The PDK used here is IHP SG13G2 with a modified .lib file: the timing, capacitance and power values were changed, while the .lef, .gds and wire RC files are unchanged. All results below are for the modified .lib, and differ from what the original PDK gives.

$ cat src/rtl/fastram_ctrl.sv
// Clocked Zorro II fast-RAM controller: decodes 2MB slots to NUM_BANKS SRAM banks and sequences OE/WE/DTACK.
// Optional write protection is compiled in with `define FASTRAM_WP_EN (adds WP_MASK / WP_VIOLATION).
module fastram_ctrl #(
    parameter int NUM_BANKS      = 2,
    parameter int SLOTS_PER_BANK = 2,
    parameter int WAIT_STATES    = 1
) (
    input  logic                 CLK,
    input  logic                 RESET_n,
    input  logic [2:0]           A,
    input  logic                 RW_n,
    input  logic                 UDS_n,
    input  logic                 LDS_n,
    input  logic                 AS_n,
    input  logic [2:0]           BASE_RAM,
    input  logic                 RAM_CONFIGURED_n,
    input  logic [NUM_BANKS-1:0] BANK_EN,
`ifdef FASTRAM_WP_EN
    input  logic [NUM_BANKS-1:0] WP_MASK,
    output logic                 WP_VIOLATION,
`endif
    output logic [NUM_BANKS-1:0] OE_n,
    output logic [NUM_BANKS-1:0] WE_ODD_n,
    output logic [NUM_BANKS-1:0] WE_EVEN_n,
    output logic                 RAM_ACCESS,
    output logic                 DTACK_n
);

    typedef enum logic [1:0] {S_IDLE, S_WAIT, S_ACK, S_DONE} state_t;

    state_t                 state_reg, state_next;
    logic [2:0]             cnt_reg, cnt_next;
    logic [NUM_BANKS-1:0]   bank_reg, bank_next;
    logic                   rw_reg, rw_next;
    logic [NUM_BANKS-1:0]   oe_n_reg, oe_n_next;
    logic [NUM_BANKS-1:0]   we_odd_n_reg, we_odd_n_next;
    logic [NUM_BANKS-1:0]   we_even_n_reg, we_even_n_next;
    logic                   ram_access_reg, ram_access_next;
    logic                   dtack_n_reg, dtack_n_next;

    logic [2:0]             offset;
    logic [NUM_BANKS-1:0]   bank_sel_dec;
    logic                   hit;
    logic [NUM_BANKS-1:0]   sel;
    logic                   rw_sel;
    logic                   wr_blocked;

    // Slot offset wraps modulo 8 so a board based near the top of the Z2 window still decodes.
    assign offset = A - BASE_RAM;

    genvar gi;
    generate
        for (gi = 0; gi < NUM_BANKS; gi++) begin : g_bank_dec
            localparam logic [3:0] HI = 4'((gi + 1) * SLOTS_PER_BANK);
            localparam logic [3:0] LO = 4'(gi * SLOTS_PER_BANK);
            if (gi == 0) begin : g_first
                assign bank_sel_dec[gi] = ({1'b0, offset} < HI);
            end else begin : g_rest
                assign bank_sel_dec[gi] = ({1'b0, offset} >= LO) && ({1'b0, offset} < HI);
            end
        end
    endgenerate

    assign hit = !AS_n && !RAM_CONFIGURED_n && (|(bank_sel_dec & BANK_EN));

    // In IDLE the strobes follow the live decode; afterwards only the latched cycle attributes count.
    assign sel    = (state_reg == S_IDLE) ? bank_sel_dec : bank_reg;
    assign rw_sel = (state_reg == S_IDLE) ? RW_n : rw_reg;

`ifdef FASTRAM_WP_EN
    logic wp_reg, wp_next;
    logic wp_violation_reg, wp_violation_next;

    assign wr_blocked = (state_reg == S_IDLE) ? (|(bank_sel_dec & WP_MASK)) : wp_reg;
    assign wp_next    = wr_blocked;
    assign wp_violation_next = wp_violation_reg |
        ((state_next == S_ACK) && (state_reg != S_ACK) && !rw_sel && wr_blocked);

    always_ff @(posedge CLK or negedge RESET_n) begin
        if (!RESET_n) begin
            wp_reg           <= 1'b0;
            wp_violation_reg <= 1'b0;
        end else begin
            if (state_reg == S_IDLE) wp_reg <= wp_next;
            wp_violation_reg <= wp_violation_next;
        end
    end

    assign WP_VIOLATION = wp_violation_reg;
`else
    assign wr_blocked = 1'b0;
`endif

    always_ff @(posedge CLK or negedge RESET_n) begin
        if (!RESET_n) begin
            state_reg      <= S_IDLE;
            cnt_reg        <= 3'd0;
            bank_reg       <= '0;
            rw_reg         <= 1'b1;
            oe_n_reg       <= '1;
            we_odd_n_reg   <= '1;
            we_even_n_reg  <= '1;
            ram_access_reg <= 1'b0;
            dtack_n_reg    <= 1'b1;
        end else begin
            state_reg      <= state_next;
            cnt_reg        <= cnt_next;
            bank_reg       <= bank_next;
            rw_reg         <= rw_next;
            oe_n_reg       <= oe_n_next;
            we_odd_n_reg   <= we_odd_n_next;
            we_even_n_reg  <= we_even_n_next;
            ram_access_reg <= ram_access_next;
            dtack_n_reg    <= dtack_n_next;
        end
    end

    always_comb begin
        state_next = state_reg;
        cnt_next   = cnt_reg;
        bank_next  = bank_reg;
        rw_next    = rw_reg;
        case (state_reg)
            S_IDLE: begin
                if (hit) begin
                    bank_next  = bank_sel_dec;
                    rw_next    = RW_n;
                    cnt_next   = 3'(WAIT_STATES);
                    state_next = (WAIT_STATES == 0) ? S_ACK : S_WAIT;
                end
            end
            S_WAIT: begin
                cnt_next = cnt_reg - 3'd1;
                if (AS_n)                state_next = S_DONE;
                else if (cnt_reg == 3'd1) state_next = S_ACK;
            end
            S_ACK: begin
                if (AS_n) state_next = S_DONE;
            end
            default: begin
                cnt_next   = 3'd0;
                state_next = S_IDLE;
            end
        endcase
    end

    // Output registers are loaded from the state being entered, so strobes track sampled DS one edge later.
    always_comb begin
        oe_n_next       = '1;
        we_odd_n_next   = '1;
        we_even_n_next  = '1;
        ram_access_next = 1'b0;
        dtack_n_next    = 1'b1;
        if (state_next == S_WAIT || state_next == S_ACK) begin
            ram_access_next = 1'b1;
            dtack_n_next    = (state_next != S_ACK);
            if (rw_sel) begin
                oe_n_next = ~(sel & {NUM_BANKS{!(UDS_n & LDS_n)}});
            end else if (!wr_blocked) begin
                we_even_n_next = ~(sel & {NUM_BANKS{!UDS_n}});
                we_odd_n_next  = ~(sel & {NUM_BANKS{!LDS_n}});
            end
        end
    end

    assign OE_n       = oe_n_reg;
    assign WE_ODD_n   = we_odd_n_reg;
    assign WE_EVEN_n  = we_even_n_reg;
    assign RAM_ACCESS = ram_access_reg;
    assign DTACK_n    = dtack_n_reg;

endmodule

$ cat config.mk
export PLATFORM = ihp-sg13g2
export DESIGN_NAME = fastram_ctrl
export DESIGN_NICKNAME = d
export VERILOG_FILES = /design/src/rtl/fastram_ctrl.sv
export SDC_FILE = /design/constraint.sdc
export NUM_CORES = 1
export LEC_CHECK = 0
export BUFFER_PORTS_ARGS = -buffer_cell sg13g2_buf_4
export CORE_AREA = 25 25 88 91
export CTS_BUF_LIST = sg13g2_buf_16
export CTS_CLUSTER_SIZE = 4
export DETAILED_ROUTE_END_ITERATION = 12
export DIE_AREA = 0 0 113 116
export LIB_FILES = /design/modified/sg13g2_stdcell_typ_1p20V_25C.lib
export PLACE_DENSITY_LB_ADDON = 0.2
export SYNTH_ARGS = -nofsm -noshare
export SYNTH_HDL_FRONTEND = slang
export SYNTH_SLANG_ARGS = --single-unit
$ cat constraint.sdc
create_clock -name CLK -period 2.2 [get_ports CLK]
set_input_delay 0.66 -clock CLK [delete_from_list [all_inputs] [get_ports CLK]]
set_output_delay 0.66 -clock CLK [all_outputs]
set_load 0.02 [all_outputs]
$ cat ihp-sg13g2_excerpts/config.mk
# Some lines of ihp-sg13g2/config.mk
# The design's config.mk overrides what is set with ?=.
export DONT_USE_CELLS += \
sg13g2_lgcp_1 \
sg13g2_sighold \
sg13g2_slgcp_1 \
sg13g2_dfrbp_2
export IO_PLACER_V ?= Metal2
export IO_PLACER_H ?= Metal3
export MIN_ROUTING_LAYER    ?= Metal2
export MAX_ROUTING_LAYER    ?= Metal5
$ cat ihp-sg13g2_excerpts/tech.lef
# Some lines of ihp-sg13g2/lef/sg13g2_tech.lef
LAYER Metal1
  TYPE ROUTING ;
  DIRECTION HORIZONTAL ;
  PITCH 0.42 ;
  WIDTH 0.16 ;
END Metal1
LAYER Metal2
  TYPE ROUTING ;
  DIRECTION VERTICAL ;
  PITCH 0.48 ;
  WIDTH 0.20 ;
END Metal2
LAYER Metal3
  TYPE ROUTING ;
  DIRECTION HORIZONTAL ;
  PITCH 0.42 ;
  WIDTH 0.20 ;
END Metal3
LAYER Metal4
  TYPE ROUTING ;
  DIRECTION VERTICAL ;
  PITCH 0.48 ;
  WIDTH 0.20 ;
END Metal4
LAYER Metal5
  TYPE ROUTING ;
  DIRECTION HORIZONTAL ;
  PITCH 0.42 ;
  WIDTH 0.20 ;
END Metal5
# Some lines of ihp-sg13g2/lef/sg13g2_stdcell.lef
SITE CoreSite
  CLASS CORE ;
  SIZE 0.48 BY 3.78 ;
END CoreSite
$ cat ihp-sg13g2_excerpts/setRC.tcl
# Some lines of ihp-sg13g2/setRC.tcl
# kohm/um and pF/um, for estimates until the routed wires are extracted.
set_layer_rc -layer Metal2 -resistance 2.53519E-03 -capacitance 1.69121E-04
set_layer_rc -layer Metal3 -resistance 1.54329E-03 -capacitance 1.82832E-04
set_layer_rc -layer Metal4 -resistance 6.31424E-04 -capacitance 1.66454E-04
set_layer_rc -layer Metal5 -resistance 6.84051E-04 -capacitance 8.57431E-05
set_wire_rc -signal -resistance 2.07259E-03 -capacitance 1.73072E-04
set_wire_rc -clock -resistance 2.48603E-03 -capacitance 1.44812E-04
$ cat ihp-sg13g2_excerpts/modified/cells.lib
/* modified .lib (not the original values) */
/* Excerpt of the modified library that the flow read. It holds, for a selection of cell families,
   the type with the most total area after synthesis of run 1. Some cells of the worst setup path
   after layout of run 1 are included. Some of that path's arcs have their delay table, with only
   the index points near the path's slews and loads. Where several tables fit an arc's edges, the
   slowest sets its delay; tables that set no delay on this path are left out. The other tables are
   samples, cut to their first index points. Everything else is left out. */
/* /design/modified/sg13g2_stdcell_typ_1p20V_25C.lib (modified) */
library (sg13g2_stdcell_typ_1p20V_25C) {
  delay_model : table_lookup;
  capacitive_load_unit (1,pf);
  leakage_power_unit : "1pW";
  time_unit : "1ns";
  voltage_unit : "1V";
  input_threshold_pct_fall : 50;
  input_threshold_pct_rise : 50;
  nom_voltage : 1.2;
  output_threshold_pct_fall : 50;
  output_threshold_pct_rise : 50;
  slew_lower_threshold_pct_fall : 20;
  slew_lower_threshold_pct_rise : 20;
  slew_upper_threshold_pct_fall : 80;
  slew_upper_threshold_pct_rise : 80;
  power_lut_template (POWER_7x7ds1) {
    variable_1 : input_transition_time;
    variable_2 : total_output_net_capacitance;
  }
  lu_table_template (TIMING_DELAY_7x7ds1) {
    variable_1 : input_net_transition;
    variable_2 : total_output_net_capacitance;
  }
  power_lut_template (passive_POWER_7x1ds1) {
    variable_1 : input_transition_time;
  }
  cell (sg13g2_a21oi_1) {
    area : 9.072;
    cell_leakage_power : 251.849;
    pin (Y) {
      direction : "output";
      function : "!((A1*A2)+B1)";
    }
    pin (A1) {
      direction : "input";
      capacitance : 0.00301392;
    }
    pin (A2) {
      direction : "input";
      capacitance : 0.00304949;
    }
    pin (B1) {
      direction : "input";
      capacitance : 0.00287829;
    }
  }
  cell (sg13g2_a221oi_1) {
    area : 14.5152;
    pin (Y) {
      direction : "output";
      function : "!((A1*A2)+(B1*B2)+C1)";
      timing () {
        related_pin : "B1";
        timing_sense : negative_unate;
        timing_type : combinational;
        when : "(A1 * !A2 * B2 * !C1)";
        cell_rise (TIMING_DELAY_7x7ds1) {
          index_1 ("0.0186, 0.0966");
          index_2 ("0.001, 0.0234");
          values ( \
            "0.106888, 0.33178", \
            "0.136758, 0.365064" \
          );
        }
      }
    }
    pin (A1) {
      direction : "input";
      capacitance : 0.00296655;
    }
    pin (A2) {
      direction : "input";
      capacitance : 0.00300247;
    }
    pin (B1) {
      direction : "input";
      capacitance : 0.00292453;
    }
    pin (B2) {
      direction : "input";
      capacitance : 0.00302059;
    }
    pin (C1) {
      direction : "input";
      capacitance : 0.0028559;
    }
  }
  cell (sg13g2_and2_1) {
    area : 9.072;
    cell_leakage_power : 266.963;
    pin (X) {
      direction : "output";
      function : "(A*B)";
      timing () {
        related_pin : "A";
        timing_sense : positive_unate;
        timing_type : combinational;
        cell_rise (TIMING_DELAY_7x7ds1) {
          index_1 ("0.0186, 0.0966, 0.174");
          index_2 ("0.001, 0.0234, 0.039");
          values ( \
            "0.0609937, 0.124275, 0.164482", \
            "0.0906082, 0.154785, 0.194922", \
            "0.110042, 0.174979, 0.215324" \
          );
        }
      }
    }
    pin (A) {
      direction : "input";
      capacitance : 0.00211032;
    }
    pin (B) {
      direction : "input";
      capacitance : 0.00210498;
    }
  }
  cell (sg13g2_buf_16) {
    area : 45.36;
    pin (X) {
      direction : "output";
      function : "A";
      timing () {
        related_pin : "A";
        timing_sense : positive_unate;
        timing_type : combinational;
        cell_rise (TIMING_DELAY_7x7ds1) {
          index_1 ("0.0186, 0.0966");
          index_2 ("0.001, 0.3744");
          values ( \
            "0.0783574, 0.181919", \
            "0.131054, 0.236286" \
          );
        }
      }
    }
    pin (A) {
      direction : "input";
      capacitance : 0.0172204;
    }
  }
  cell (sg13g2_buf_2) {
    area : 9.072;
    pin (X) {
      direction : "output";
      function : "A";
      timing () {
        related_pin : "A";
        timing_sense : positive_unate;
        timing_type : combinational;
        cell_rise (TIMING_DELAY_7x7ds1) {
          index_1 ("0.0966, 0.174");
          index_2 ("0.001, 0.0468");
          values ( \
            "0.130912, 0.230612", \
            "0.164826, 0.266601" \
          );
        }
      }
    }
    pin (A) {
      direction : "input";
      capacitance : 0.00264545;
    }
  }
  cell (sg13g2_dfrbpq_1) {
    area : 48.9888;
    cell_leakage_power : 1061.87;
    pin (Q) {
      direction : "output";
      function : "IQ";
      timing () {
        related_pin : "CLK";
        timing_sense : non_unate;
        timing_type : rising_edge;
        cell_rise (TIMING_DELAY_7x7ds1) {
          index_1 ("0.0186, 0.0966");
          index_2 ("0.001, 0.0234, 0.039");
          values ( \
            "0.278235, 0.39437, 0.471472", \
            "0.345112, 0.46227, 0.539579" \
          );
        }
      }
    }
    pin (CLK) {
      direction : "input";
      capacitance : 0.00296356;
      internal_power () {
        rise_power (passive_POWER_7x1ds1) {
          index_1 ("0.0186, 0.0966");
          values ( \
            "0.00961072, 0.00927463" \
          );
        }
      }
    }
    pin (D) {
      direction : "input";
      capacitance : 0.00151899;
    }
    pin (RESET_B) {
      direction : "input";
      capacitance : 0.00544273;
    }
    ff (IQ,IQN) {
      clear : "RESET_B'";
      clocked_on : "CLK";
      next_state : "D";
    }
  }
  cell (sg13g2_inv_1) {
    area : 5.4432;
    cell_leakage_power : 141.757;
    pin (Y) {
      direction : "output";
      function : "!(A)";
      timing () {
        related_pin : "A";
        timing_sense : negative_unate;
        timing_type : combinational;
        cell_rise (TIMING_DELAY_7x7ds1) {
          index_1 ("0.0186, 0.0966, 0.174");
          index_2 ("0.001, 0.0234, 0.039");
          values ( \
            "0.0285849, 0.118007, 0.17811", \
            "0.0553684, 0.177057, 0.239555", \
            "0.0687484, 0.223832, 0.293619" \
          );
        }
      }
    }
    pin (A) {
      direction : "input";
      capacitance : 0.00318287;
    }
  }
  cell (sg13g2_mux2_1) {
    area : 18.144;
    cell_leakage_power : 549.336;
    pin (X) {
      direction : "output";
      function : "(!S*A0)+(S*A1)";
    }
    pin (A0) {
      direction : "input";
      capacitance : 0.00233566;
    }
    pin (A1) {
      direction : "input";
      capacitance : 0.00242307;
    }
    pin (S) {
      direction : "input";
      capacitance : 0.00424226;
    }
  }
  cell (sg13g2_mux2_2) {
    area : 19.9584;
    pin (X) {
      direction : "output";
      function : "(!S*A0)+(S*A1)";
      timing () {
        related_pin : "A0";
        timing_sense : positive_unate;
        timing_type : combinational;
        cell_fall (TIMING_DELAY_7x7ds1) {
          index_1 ("0.0186, 0.0966");
          index_2 ("0.001, 0.0468");
          values ( \
            "0.185404, 0.324875", \
            "0.237937, 0.37777" \
          );
        }
      }
    }
    pin (A0) {
      direction : "input";
      capacitance : 0.00232855;
    }
    pin (A1) {
      direction : "input";
      capacitance : 0.00241523;
    }
    pin (S) {
      direction : "input";
      capacitance : 0.00423543;
    }
  }
  cell (sg13g2_nand2_1) {
    area : 7.2576;
    cell_leakage_power : 98.3072;
    pin (Y) {
      direction : "output";
      function : "!(A*B)";
      timing () {
        related_pin : "A";
        timing_sense : negative_unate;
        timing_type : combinational;
        cell_rise (TIMING_DELAY_7x7ds1) {
          index_1 ("0.0186, 0.0966");
          index_2 ("0.001, 0.0234");
          values ( \
            "0.0331683, 0.126816", \
            "0.0638102, 0.189089" \
          );
        }
      }
      internal_power () {
        related_pin : "B";
        rise_power (POWER_7x7ds1) {
          index_1 ("0.0186, 0.0966, 0.174");
          index_2 ("0.001, 0.0234, 0.039");
          values ( \
            "0.00184142, 0.0019807, 0.0019574", \
            "0.00169741, 0.0018522, 0.0018571", \
            "0.00180724, 0.00179398, 0.00182901" \
          );
        }
      }
    }
    pin (A) {
      direction : "input";
      capacitance : 0.00259734;
    }
    pin (B) {
      direction : "input";
      capacitance : 0.00268031;
    }
  }
  cell (sg13g2_nor2_1) {
    area : 7.2576;
    cell_leakage_power : 208.967;
    pin (Y) {
      direction : "output";
      function : "!(A+B)";
      timing () {
        related_pin : "B";
        timing_sense : negative_unate;
        timing_type : combinational;
        cell_fall (TIMING_DELAY_7x7ds1) {
          index_1 ("0.0966, 0.174, 0.3294");
          index_2 ("0.001, 0.0234, 0.039");
          values ( \
            "0.0578833, 0.160507, 0.210636", \
            "0.0730884, 0.20657, 0.265572", \
            "0.0922847, 0.275449, 0.35149" \
          );
        }
      }
      internal_power () {
        related_pin : "B";
        rise_power (POWER_7x7ds1) {
          index_1 ("0.0186, 0.0966, 0.174");
          index_2 ("0.001, 0.0234, 0.039");
          values ( \
            "0.00218997, 0.00259958, 0.00260204", \
            "0.00210819, 0.00235125, 0.00238608", \
            "0.00225926, 0.00232957, 0.00234823" \
          );
        }
      }
    }
    pin (A) {
      direction : "input";
      capacitance : 0.00294946;
    }
    pin (B) {
      direction : "input";
      capacitance : 0.00283149;
    }
  }
  cell (sg13g2_o21ai_1) {
    area : 9.072;
    cell_leakage_power : 278.608;
    pin (Y) {
      direction : "output";
      function : "!((A1+A2)*B1)";
      timing () {
        related_pin : "A1";
        timing_sense : negative_unate;
        timing_type : combinational;
        cell_rise (TIMING_DELAY_7x7ds1) {
          index_1 ("0.0186, 0.0966");
          index_2 ("0.001, 0.0234, 0.039");
          values ( \
            "0.0795414, 0.266116, 0.393871", \
            "0.113464, 0.304678, 0.43277" \
          );
        }
      }
    }
    pin (A1) {
      direction : "input";
      capacitance : 0.00333783;
    }
    pin (A2) {
      direction : "input";
      capacitance : 0.00330719;
    }
    pin (B1) {
      direction : "input";
      capacitance : 0.00317753;
    }
  }
  cell (sg13g2_or3_1) {
    area : 12.7008;
    cell_leakage_power : 288.958;
    pin (X) {
      direction : "output";
      function : "(A+B+C)";
      timing () {
        related_pin : "A";
        timing_sense : positive_unate;
        timing_type : combinational;
        cell_rise (TIMING_DELAY_7x7ds1) {
          index_1 ("0.0186, 0.0966");
          index_2 ("0.001, 0.0234, 0.039");
          values ( \
            "0.0974802, 0.199617, 0.26562", \
            "0.159217, 0.26195, 0.327892" \
          );
        }
      }
    }
    pin (A) {
      direction : "input";
      capacitance : 0.00243858;
    }
    pin (B) {
      direction : "input";
      capacitance : 0.00237597;
    }
    pin (C) {
      direction : "input";
      capacitance : 0.0022589;
    }
  }
  cell (sg13g2_xnor2_1) {
    area : 14.5152;
    cell_leakage_power : 492.761;
    pin (Y) {
      direction : "output";
      function : "!(A^B)";
    }
    pin (A) {
      direction : "input";
      capacitance : 0.00489096;
    }
    pin (B) {
      direction : "input";
      capacitance : 0.00442683;
    }
  }
  cell (sg13g2_xor2_1) {
    area : 14.5152;
    pin (X) {
      direction : "output";
      function : "(A^B)";
      timing () {
        related_pin : "B";
        timing_sense : positive_unate;
        timing_type : combinational;
        when : "!A";
        cell_rise (TIMING_DELAY_7x7ds1) {
          index_1 ("0.0186, 0.0966");
          index_2 ("0.001, 0.0234, 0.039");
          values ( \
            "0.117528, 0.319255, 0.458781", \
            "0.166696, 0.371833, 0.512541" \
          );
        }
      }
    }
    pin (A) {
      direction : "input";
      capacitance : 0.00499838;
    }
    pin (B) {
      direction : "input";
      capacitance : 0.00446798;
    }
  }
}
# results with the modified .lib
# The excerpt's cells in the synthesized netlist of run 1
synth_cells_by_type:
  columns: ["cell_type", "count", "total_area_um2"]
  rows:
  - ["dfrbpq_1", 16, 783.8]
  - ["nor2_1", 11, 79.8]
  - ["nand2_1", 10, 72.6]
  - ["inv_1", 12, 65.3]
  - ["a21oi_1", 6, 54.4]
  - ["mux2_1", 3, 54.4]
  - ["o21ai_1", 6, 54.4]
  - ["mux2_2", 2, 39.9]
  - ["xnor2_1", 2, 29.0]
  - ["xor2_1", 2, 29.0]
  - ["and2_1", 3, 27.2]
  - ["or3_1", 2, 25.4]
  - ["a221oi_1", 1, 14.5]
  - ["other types (8)", 19, 192.2]
  - ["total", 95, 1522.2]

# Worst setup path after layout of run 1, arc by arc
# With extracted wires. A load is pins plus wire; the timer also models wire resistance, so a delay can differ from the table's value at that load.
layout_launch:
  path_type: "in2reg"
  input_arrival_ns: 0.6600
layout_arcs:
  columns: ["cell_type", "arc", "edge_in_out", "input_wire_delay_ns", "input_slew_ns", "output_load_pF", "arc_delay_ns", "out_arrival_ns"]
  rows:
  - ["buf_16", "A->X", "rise->rise", 0.0005, 0.0009, 0.0119, 0.0694, 0.7299]
  - ["xor2_1", "B->X", "rise->rise", 0.0003, 0.0226, 0.0096, 0.1972, 0.9273]
  - ["mux2_1", "S->X", "rise->fall", 0.0001, 0.1616, 0.0029, 0.3087, 1.2362]
  - ["mux2_2", "A0->X", "fall->fall", 0.0000, 0.0557, 0.0070, 0.2286, 1.4648]
  - ["a221oi_1", "B1->Y", "fall->rise", 0.0001, 0.0670, 0.0095, 0.2118, 1.6767]
  - ["xnor2_1", "B->Y", "rise->rise", 0.0001, 0.2030, 0.0036, 0.2124, 1.8891]
  - ["buf_2", "A->X", "rise->rise", 0.0000, 0.1410, 0.0285, 0.2107, 2.0998]
  - ["nor2_1", "B->Y", "rise->fall", 0.0004, 0.0979, 0.0045, 0.0743, 2.1745]
layout_path_end:
  arrival_time_ns: 2.1745
  required_ns: 2.1747
  slack_ns: 0.0002

# results with the modified .lib
==> results of run 1 <==
==> synth_stat cells, drive strengths merged <==
cell    number
a21o         1
a21oi        6
a221oi       1
a22oi        3
and2         3
dfrbpq      16
inv         12
mux2         5
nand2       10
nand2b       5
nand3        1
nor2        11
nor2b        6
nor3         1
nor4         2
o21ai        6
or3          2
xnor2        2
xor2         2
==> where the power goes <==
part	internal [W]	switching, W	total, W
clock	0.000346	0.0000999	0.000446
sequential	0.000484	0.0000470	0.000531
combinational	0.000221	0.000190	0.000411
total	0.00105	0.000337	0.00139
==> worst max-delay path by stage <==
stage                      from          end
floorplan           BASE_RAM[2]      OE_n[0]
global placement    BASE_RAM[2]  WE_ODD_n[1]
detailed placement  BASE_RAM[2]      OE_n[0]
CTS                 BASE_RAM[2]      OE_n[0]
global route        BASE_RAM[2]      OE_n[1]
finish              BASE_RAM[2]      OE_n[0]
==> timing repair <==
item | in CTS | in global routing
setup buffers | 2 | 1
pin swaps | 2 | 1
endpoints found under the setup margin | 7 | 9
gates resized for setup | 3 | 3
cloned | 0 | 0
==> layout make-up <==
type                       count  area (um^2)
clock buffer                   5        226.8
fill                         227         1805
inverter                      12        65.32
multi-input combinational     67        687.7
timing repair buffer          30        440.9
sequential                    16        783.8
==> logic make-up (layout without fill, tap and decap cells) <==
| group | after synthesis | count (layout) | synth area share |
|---|---|---|---|
| mux | 5 | 5 | 0.06198 |
| simple gates | 41 | 41 | 0.2312 |
| flops | 16 | 16 | 0.5149 |
| compound gates | 17 | 17 | 0.1108 |
| buf+inv | 12 | 47 | 0.04291 |
| xor+xnor | 4 | 4 | 0.03814 |
==> routing by layer <==
layer / GRT usage / part of all wire / up-vias
Metal5: 0 / 0 / -
Metal4: 0 / 0.013 / 0
Metal3: 0.04787 / 0.42 / 8
Metal2: 0.08755 / 0.57 / 293
Metal1: - / - / 398
==> metrics by stage <==
stage                     total power, W  setup slack [ns]
after CTS                       0.001397          0.008664
after global routing            0.001471           -0.1023
after detailed placement       0.0009256           -0.3490
after floorplan                0.0007924          -0.07723
final                           0.001388         0.0001572
after global placement         0.0009151           -0.2864
==> run_results.csv, run 1 <==
group,metric,value,unit
cells_and_area,area_growth,44.82,%
timing,finalSetupViolations,0,
global_routing,grt_max_degree,9,
critical_path,reg2reg_from,"state_reg[0]",
yosys,synthTopCellsByArea,"dfrbpq_1, nor2_1, nand2_1, inv_1, a21oi_1",
cts,clk_latency,0.19,ns
route,wl_metal4,36,um
die,rows,17,
yosys,yosysWarnings,1,
critical_path,critPathSlowestCell,"mux2_1",
timing,finalHoldViolCount,0,
yosys,seq_area_frac_synth,0.5149,
die,taps,0,
route,ant_nets,0,
cts,cts_max_path_buffers,2,
cts,clkSinkCount,16,
cts,cts-root-buf,"buf_16",
global_routing,grt_pass1_vias,732,
yosys,synth_seq_cells,16,
route,initialDrtViolationCount,18,
outcome,status,"finished clean",
power_and_ir_drop,leakage,287.3,nW
global_routing,grt_pass1_wl,4572,um
critical_path,critical_path.max_fanout,7,
yosys,synth_top_area_share,0.5149,
timing,slew-limit-headroom,0.8896,
critical_path,reg2reg_slack,0.39,ns
cells_and_area,layout-drive-gt1-share,0.2615,
min_path,whs_path_depth,1,
yosys,syn_inst,95,
power_and_ir_drop,power_density,629.8,nW/um^2
cells_and_area,post-route-util,0.5498,
timing,tightest_slew,0.2768,ns
critical_path,r2r-end,"OE_n[0]",
cts,hold_buffers,0,
yosys,synth_nets,110,
cells_and_area,final_common_cell,"buf_4",
timing,hold_slack,0.4907,ns
route,wire_per_inst,21.78,um
global_routing,grt_use_total,0.03288,
route,via_per_inst,5.377,
die,die_w,113,um
placement,post-place-cells,122,
die,io_pins,23,
cts,h-tree-depth,2,
timing,drv_fanout,0,
yosys,synth_top_cell_by_area,"dfrbpq_1",
placement,placed_area,1878,um^2
cells_and_area,largest_reg_flops,3,
placement,dpl.hpwl,2281,um
cts,clkTransAtPathRegs,0.03,ns
timing,setup_tns,0,ns
timing,finalCritPeriodShare,0.9999,
yosys,syn_area_per_cell,16.02,um^2
critical_path,worstPathRequired,2.17,ns
critical_path,arrival,2.17,ns
route,metal2_length,1610,um
route,drt_first_pass_iters,4,
critical_path,cp_top_family,"multiplexers",
timing,max_freq,454.6,MHz
min_path,min_from,"bank_reg[0]",
critical_path,ff2ff_path_depth,7,
cells_and_area,final_nets,147,
timing,finClkSkew,0.0008950,ns
die,fp.coreArea,4010,um^2
die,dieHeight,116,um
global_routing,antenna_found_initial,0,
route,drc,0,
min_path,min_to,"bank_reg[0]",
cells_and_area,finalNonFillerCells,130,
placement,io_buffers,22,
critical_path,path_cells,"buf_16 -> xor2_1 -> mux2_1 -> mux2_2 -> a221oi_1 -> xnor2_1 -> buf_2 -> nor2_1",
critical_path,critical-path-max-stage-delay,0.31,ns
route,dr_wl_metal3,1184,um
die,start_util,0.3796,
placement,place.gp.congestion,0.5025,
min_path,hold_path_class,"flop to flop",
timing,rsz0062_at_grt,"yes",
critical_path,critical_path_buf_inv_count,2,
timing,layout_min_cycle_time,2.200,ns
route,via_count,699,
cts,cts_tree,"done",
global_routing,overflow,0,
run,maxCapViolCount,0,
yosys,synthesis.area,1522,um^2
critical_path,critPathCaptureType,"flop",
cells_and_area,final_cell_mix,"buf_4, dfrbpq_1, inv_1, nand2_1, nor2_1",
critical_path,critical_path_class,"input port to flop",
cts,cts_made_buffers,5,
route,drt-total-wl,2831,um
yosys,yosys.cell_types.count,21,
die,dieArea,13110,um^2
cells_and_area,diodes,0,
critical_path,start_kind,"input port",
timing,maxSlewViolCount,0,
critical_path,path_depth,8,
power_and_ir_drop,vdd_ir_drop_max,2975,uV
cells_and_area,finalInstanceArea,2205,um^2
Note: power is estimated with default switching activity, not from simulation.
==> run 2, diff against run 1 <==
Settings changed: CAP_MARGIN set to 20, CORE_AREA 25 25 88 91 to 18 18 81 84, DIE_AREA 0 0 113 116 to 0 0 99 102.
# results with the modified .lib
==> run 2 against run 1 <==
Effect of this change: die area fell by 23%; setup slack got worse by 0.022 ns; non-clock buffer count rose by 1; register-to-register slack barely moved; core utilization rose by 0.81 points; sequential share of layout area fell by 0.52 points; highest routed layer unchanged; combinational power rose by 10%; critical path depth did not move; global-route usage rose by 0.82 points; the flow now finishes with violations (negative setup slack); via count rose by 1.1%; cell count rose by 0.77%.
==> run_results.csv, run 2 (same netlist as run 1, synthesis figures left out) <==
group,metric,value,unit
outcome,status,"complete, but fails checks",
outcome,violations,"negative setup slack",
timing,setup_tns,-0.1020,ns
placement,io_buffers,22,
cts,cts_max_path_buffers,2,
route,via_per_inst,5.397,
power_and_ir_drop,vdd_ir_drop_max,5308,uV
die,die_w,99,um
cells_and_area,largest_reg_flops,3,
critical_path,start_kind,"input port",
power_and_ir_drop,power,0.001430,W
critical_path,critical_path.max_fanout,7,
placement,post-place-cells,123,
cts,cts_made_buffers,5,
cells_and_area,final_common_cell,"buf_4",
route,wire_per_inst,20.04,um
timing,drv_fanout,0,
placement,place.gp.congestion,0.4974,
critical_path,arrival,2.20,ns
cts,clkTransAtPathRegs,0.03,ns
global_routing,grt_pass1_vias,703,
cts,h-tree-depth,2,
power_and_ir_drop,power_density,639.1,nW/um^2
die,dieHeight,102,um
power_and_ir_drop,leakage,281.4,nW
die,fp.coreArea,4010,um^2
die,rows,17,
cells_and_area,finalNonFillerCells,131,
critical_path,worstPathRequired,2.18,ns
global_routing,antenna_found_initial,0,
die,dieArea,10100,um^2
timing,slew-limit-headroom,0.8707,
global_routing,grt_pass1_wl,4334,um
route,dr_wl_metal3,1088,um
route,metal2_length,1534,um
global_routing,overflow,0,
placement,placed_area,1885,um^2
critical_path,critical_path_class,"input port to flop",
route,drt_first_pass_iters,4,
timing,finalHoldViolCount,0,
timing,finClkSkew,0.002177,ns
cells_and_area,layout-drive-gt1-share,0.3053,
cells_and_area,diodes,0,
route,top_layer_used,"Metal4",
critical_path,critPathCaptureType,"flop",
die,taps,0,
route,via_count,707,
route,ant_nets,0,
run,maxCapViolCount,0,
global_routing,grt_use_total,0.04109,
cts,cts-root-buf,"buf_16",
cts,cts_tree,"done",
route,initialDrtViolationCount,59,
timing,fin_ws,-0.02220,ns
timing,tightest_slew,0.3243,ns
die,start_util,0.3796,
cells_and_area,finalInstanceArea,2237,um^2
timing,layout_min_cycle_time,2.222,ns
cells_and_area,area_growth,46.96,%
cts,hold_buffers,0,
min_path,hold_path_class,"flop to flop",
timing,finalCritPeriodShare,1.010,
cells_and_area,final_cell_mix,"buf_4, dfrbpq_1, inv_1, nand2_1, buf_1",
route,wl_metal4,2,um
route,drt-total-wl,2625,um
die,io_pins,23,
route,drc,0,
cells_and_area,post-route-util,0.5579,
cells_and_area,final_nets,148,
placement,dpl.hpwl,2044,um
global_routing,grt_max_degree,9,
timing,finalSetupViolations,7,
timing,rsz0062_at_grt,"yes",
timing,max_freq,450.0,MHz
cts,clk_latency,0.19,ns
cts,clkSinkCount,16,
timing,maxSlewViolCount,0,
==> run 2: changes by cell type in the layout (fill, tap and decap cells not counted) <==
cell	change
buf_2	-1
inv_2	+1
nor2_1	-5
nor2_2	+5
buf_1	+1
buf_4	+1
inv_1	-1
==> run 2: worst max-delay path, stage by stage <==
cell      delay, ns
buf_16         0.07
xor2_1         0.19
mux2_1         0.31
mux2_2         0.23
a221oi_1       0.21
xnor2_1        0.22
buf_4          0.25
nor2_2         0.06
==> run 2: where the power goes <==
part / switching, W / internal (W)
Sequential: 0.0000458 / 0.000484
Combinational: 0.000214 / 0.000238
Clock: 0.000102 / 0.000346
==> run 2: through the flow <==
stage                     hold WS [ns]  setup slack [ns]
final                           0.4816          -0.02220
after detailed placement        0.4698           -0.3526
after global routing            0.5164           -0.1207
after global placement          0.4786           -0.2890
after floorplan                 0.4478          -0.07723
after CTS                       0.4851          -0.02588
==> run 2: what timing repair did <==
item	4_1_cts	5_1_grt
endpoints found under the setup margin	7	10
pin swaps	7	8
gates cloned	0	0
resized for setup	11	2
hold endpoints to repair	0	0
setup buffers	2	1
==> run 2: worst paths after layout <==
check                                  start           end  slack, ns  depth (start not counted)
worst max-delay path             BASE_RAM[2]  WE_EVEN_n[1]      -0.02                          8
worst min-delay path             bank_reg[1]   bank_reg[1]       0.48                          2
worst max register to register  state_reg[0]  WE_EVEN_n[1]       0.39                          7
worst min register to register   bank_reg[1]   bank_reg[1]       0.48                          2
max in group asynchronous            RESET_n  WE_EVEN_n[1]       0.92                          2
min in group asynchronous            RESET_n   WE_ODD_n[0]       0.79                          1
==> run 2: cell type report <==
type                       instances  area [um^2]
multi-input combinational         67        705.8
timing repair buffer              31        453.6
clock buffer                       5        226.8
sequential                        16        783.8
inverter                          12        67.13
fill                             224         1773
==> run 2: layer usage <==
layer,vias to the layer above,global-route usage
Metal5,-,0
Metal4,0,0
Metal3,2,0.06057
Metal2,306,0.1086
Metal1,399,-
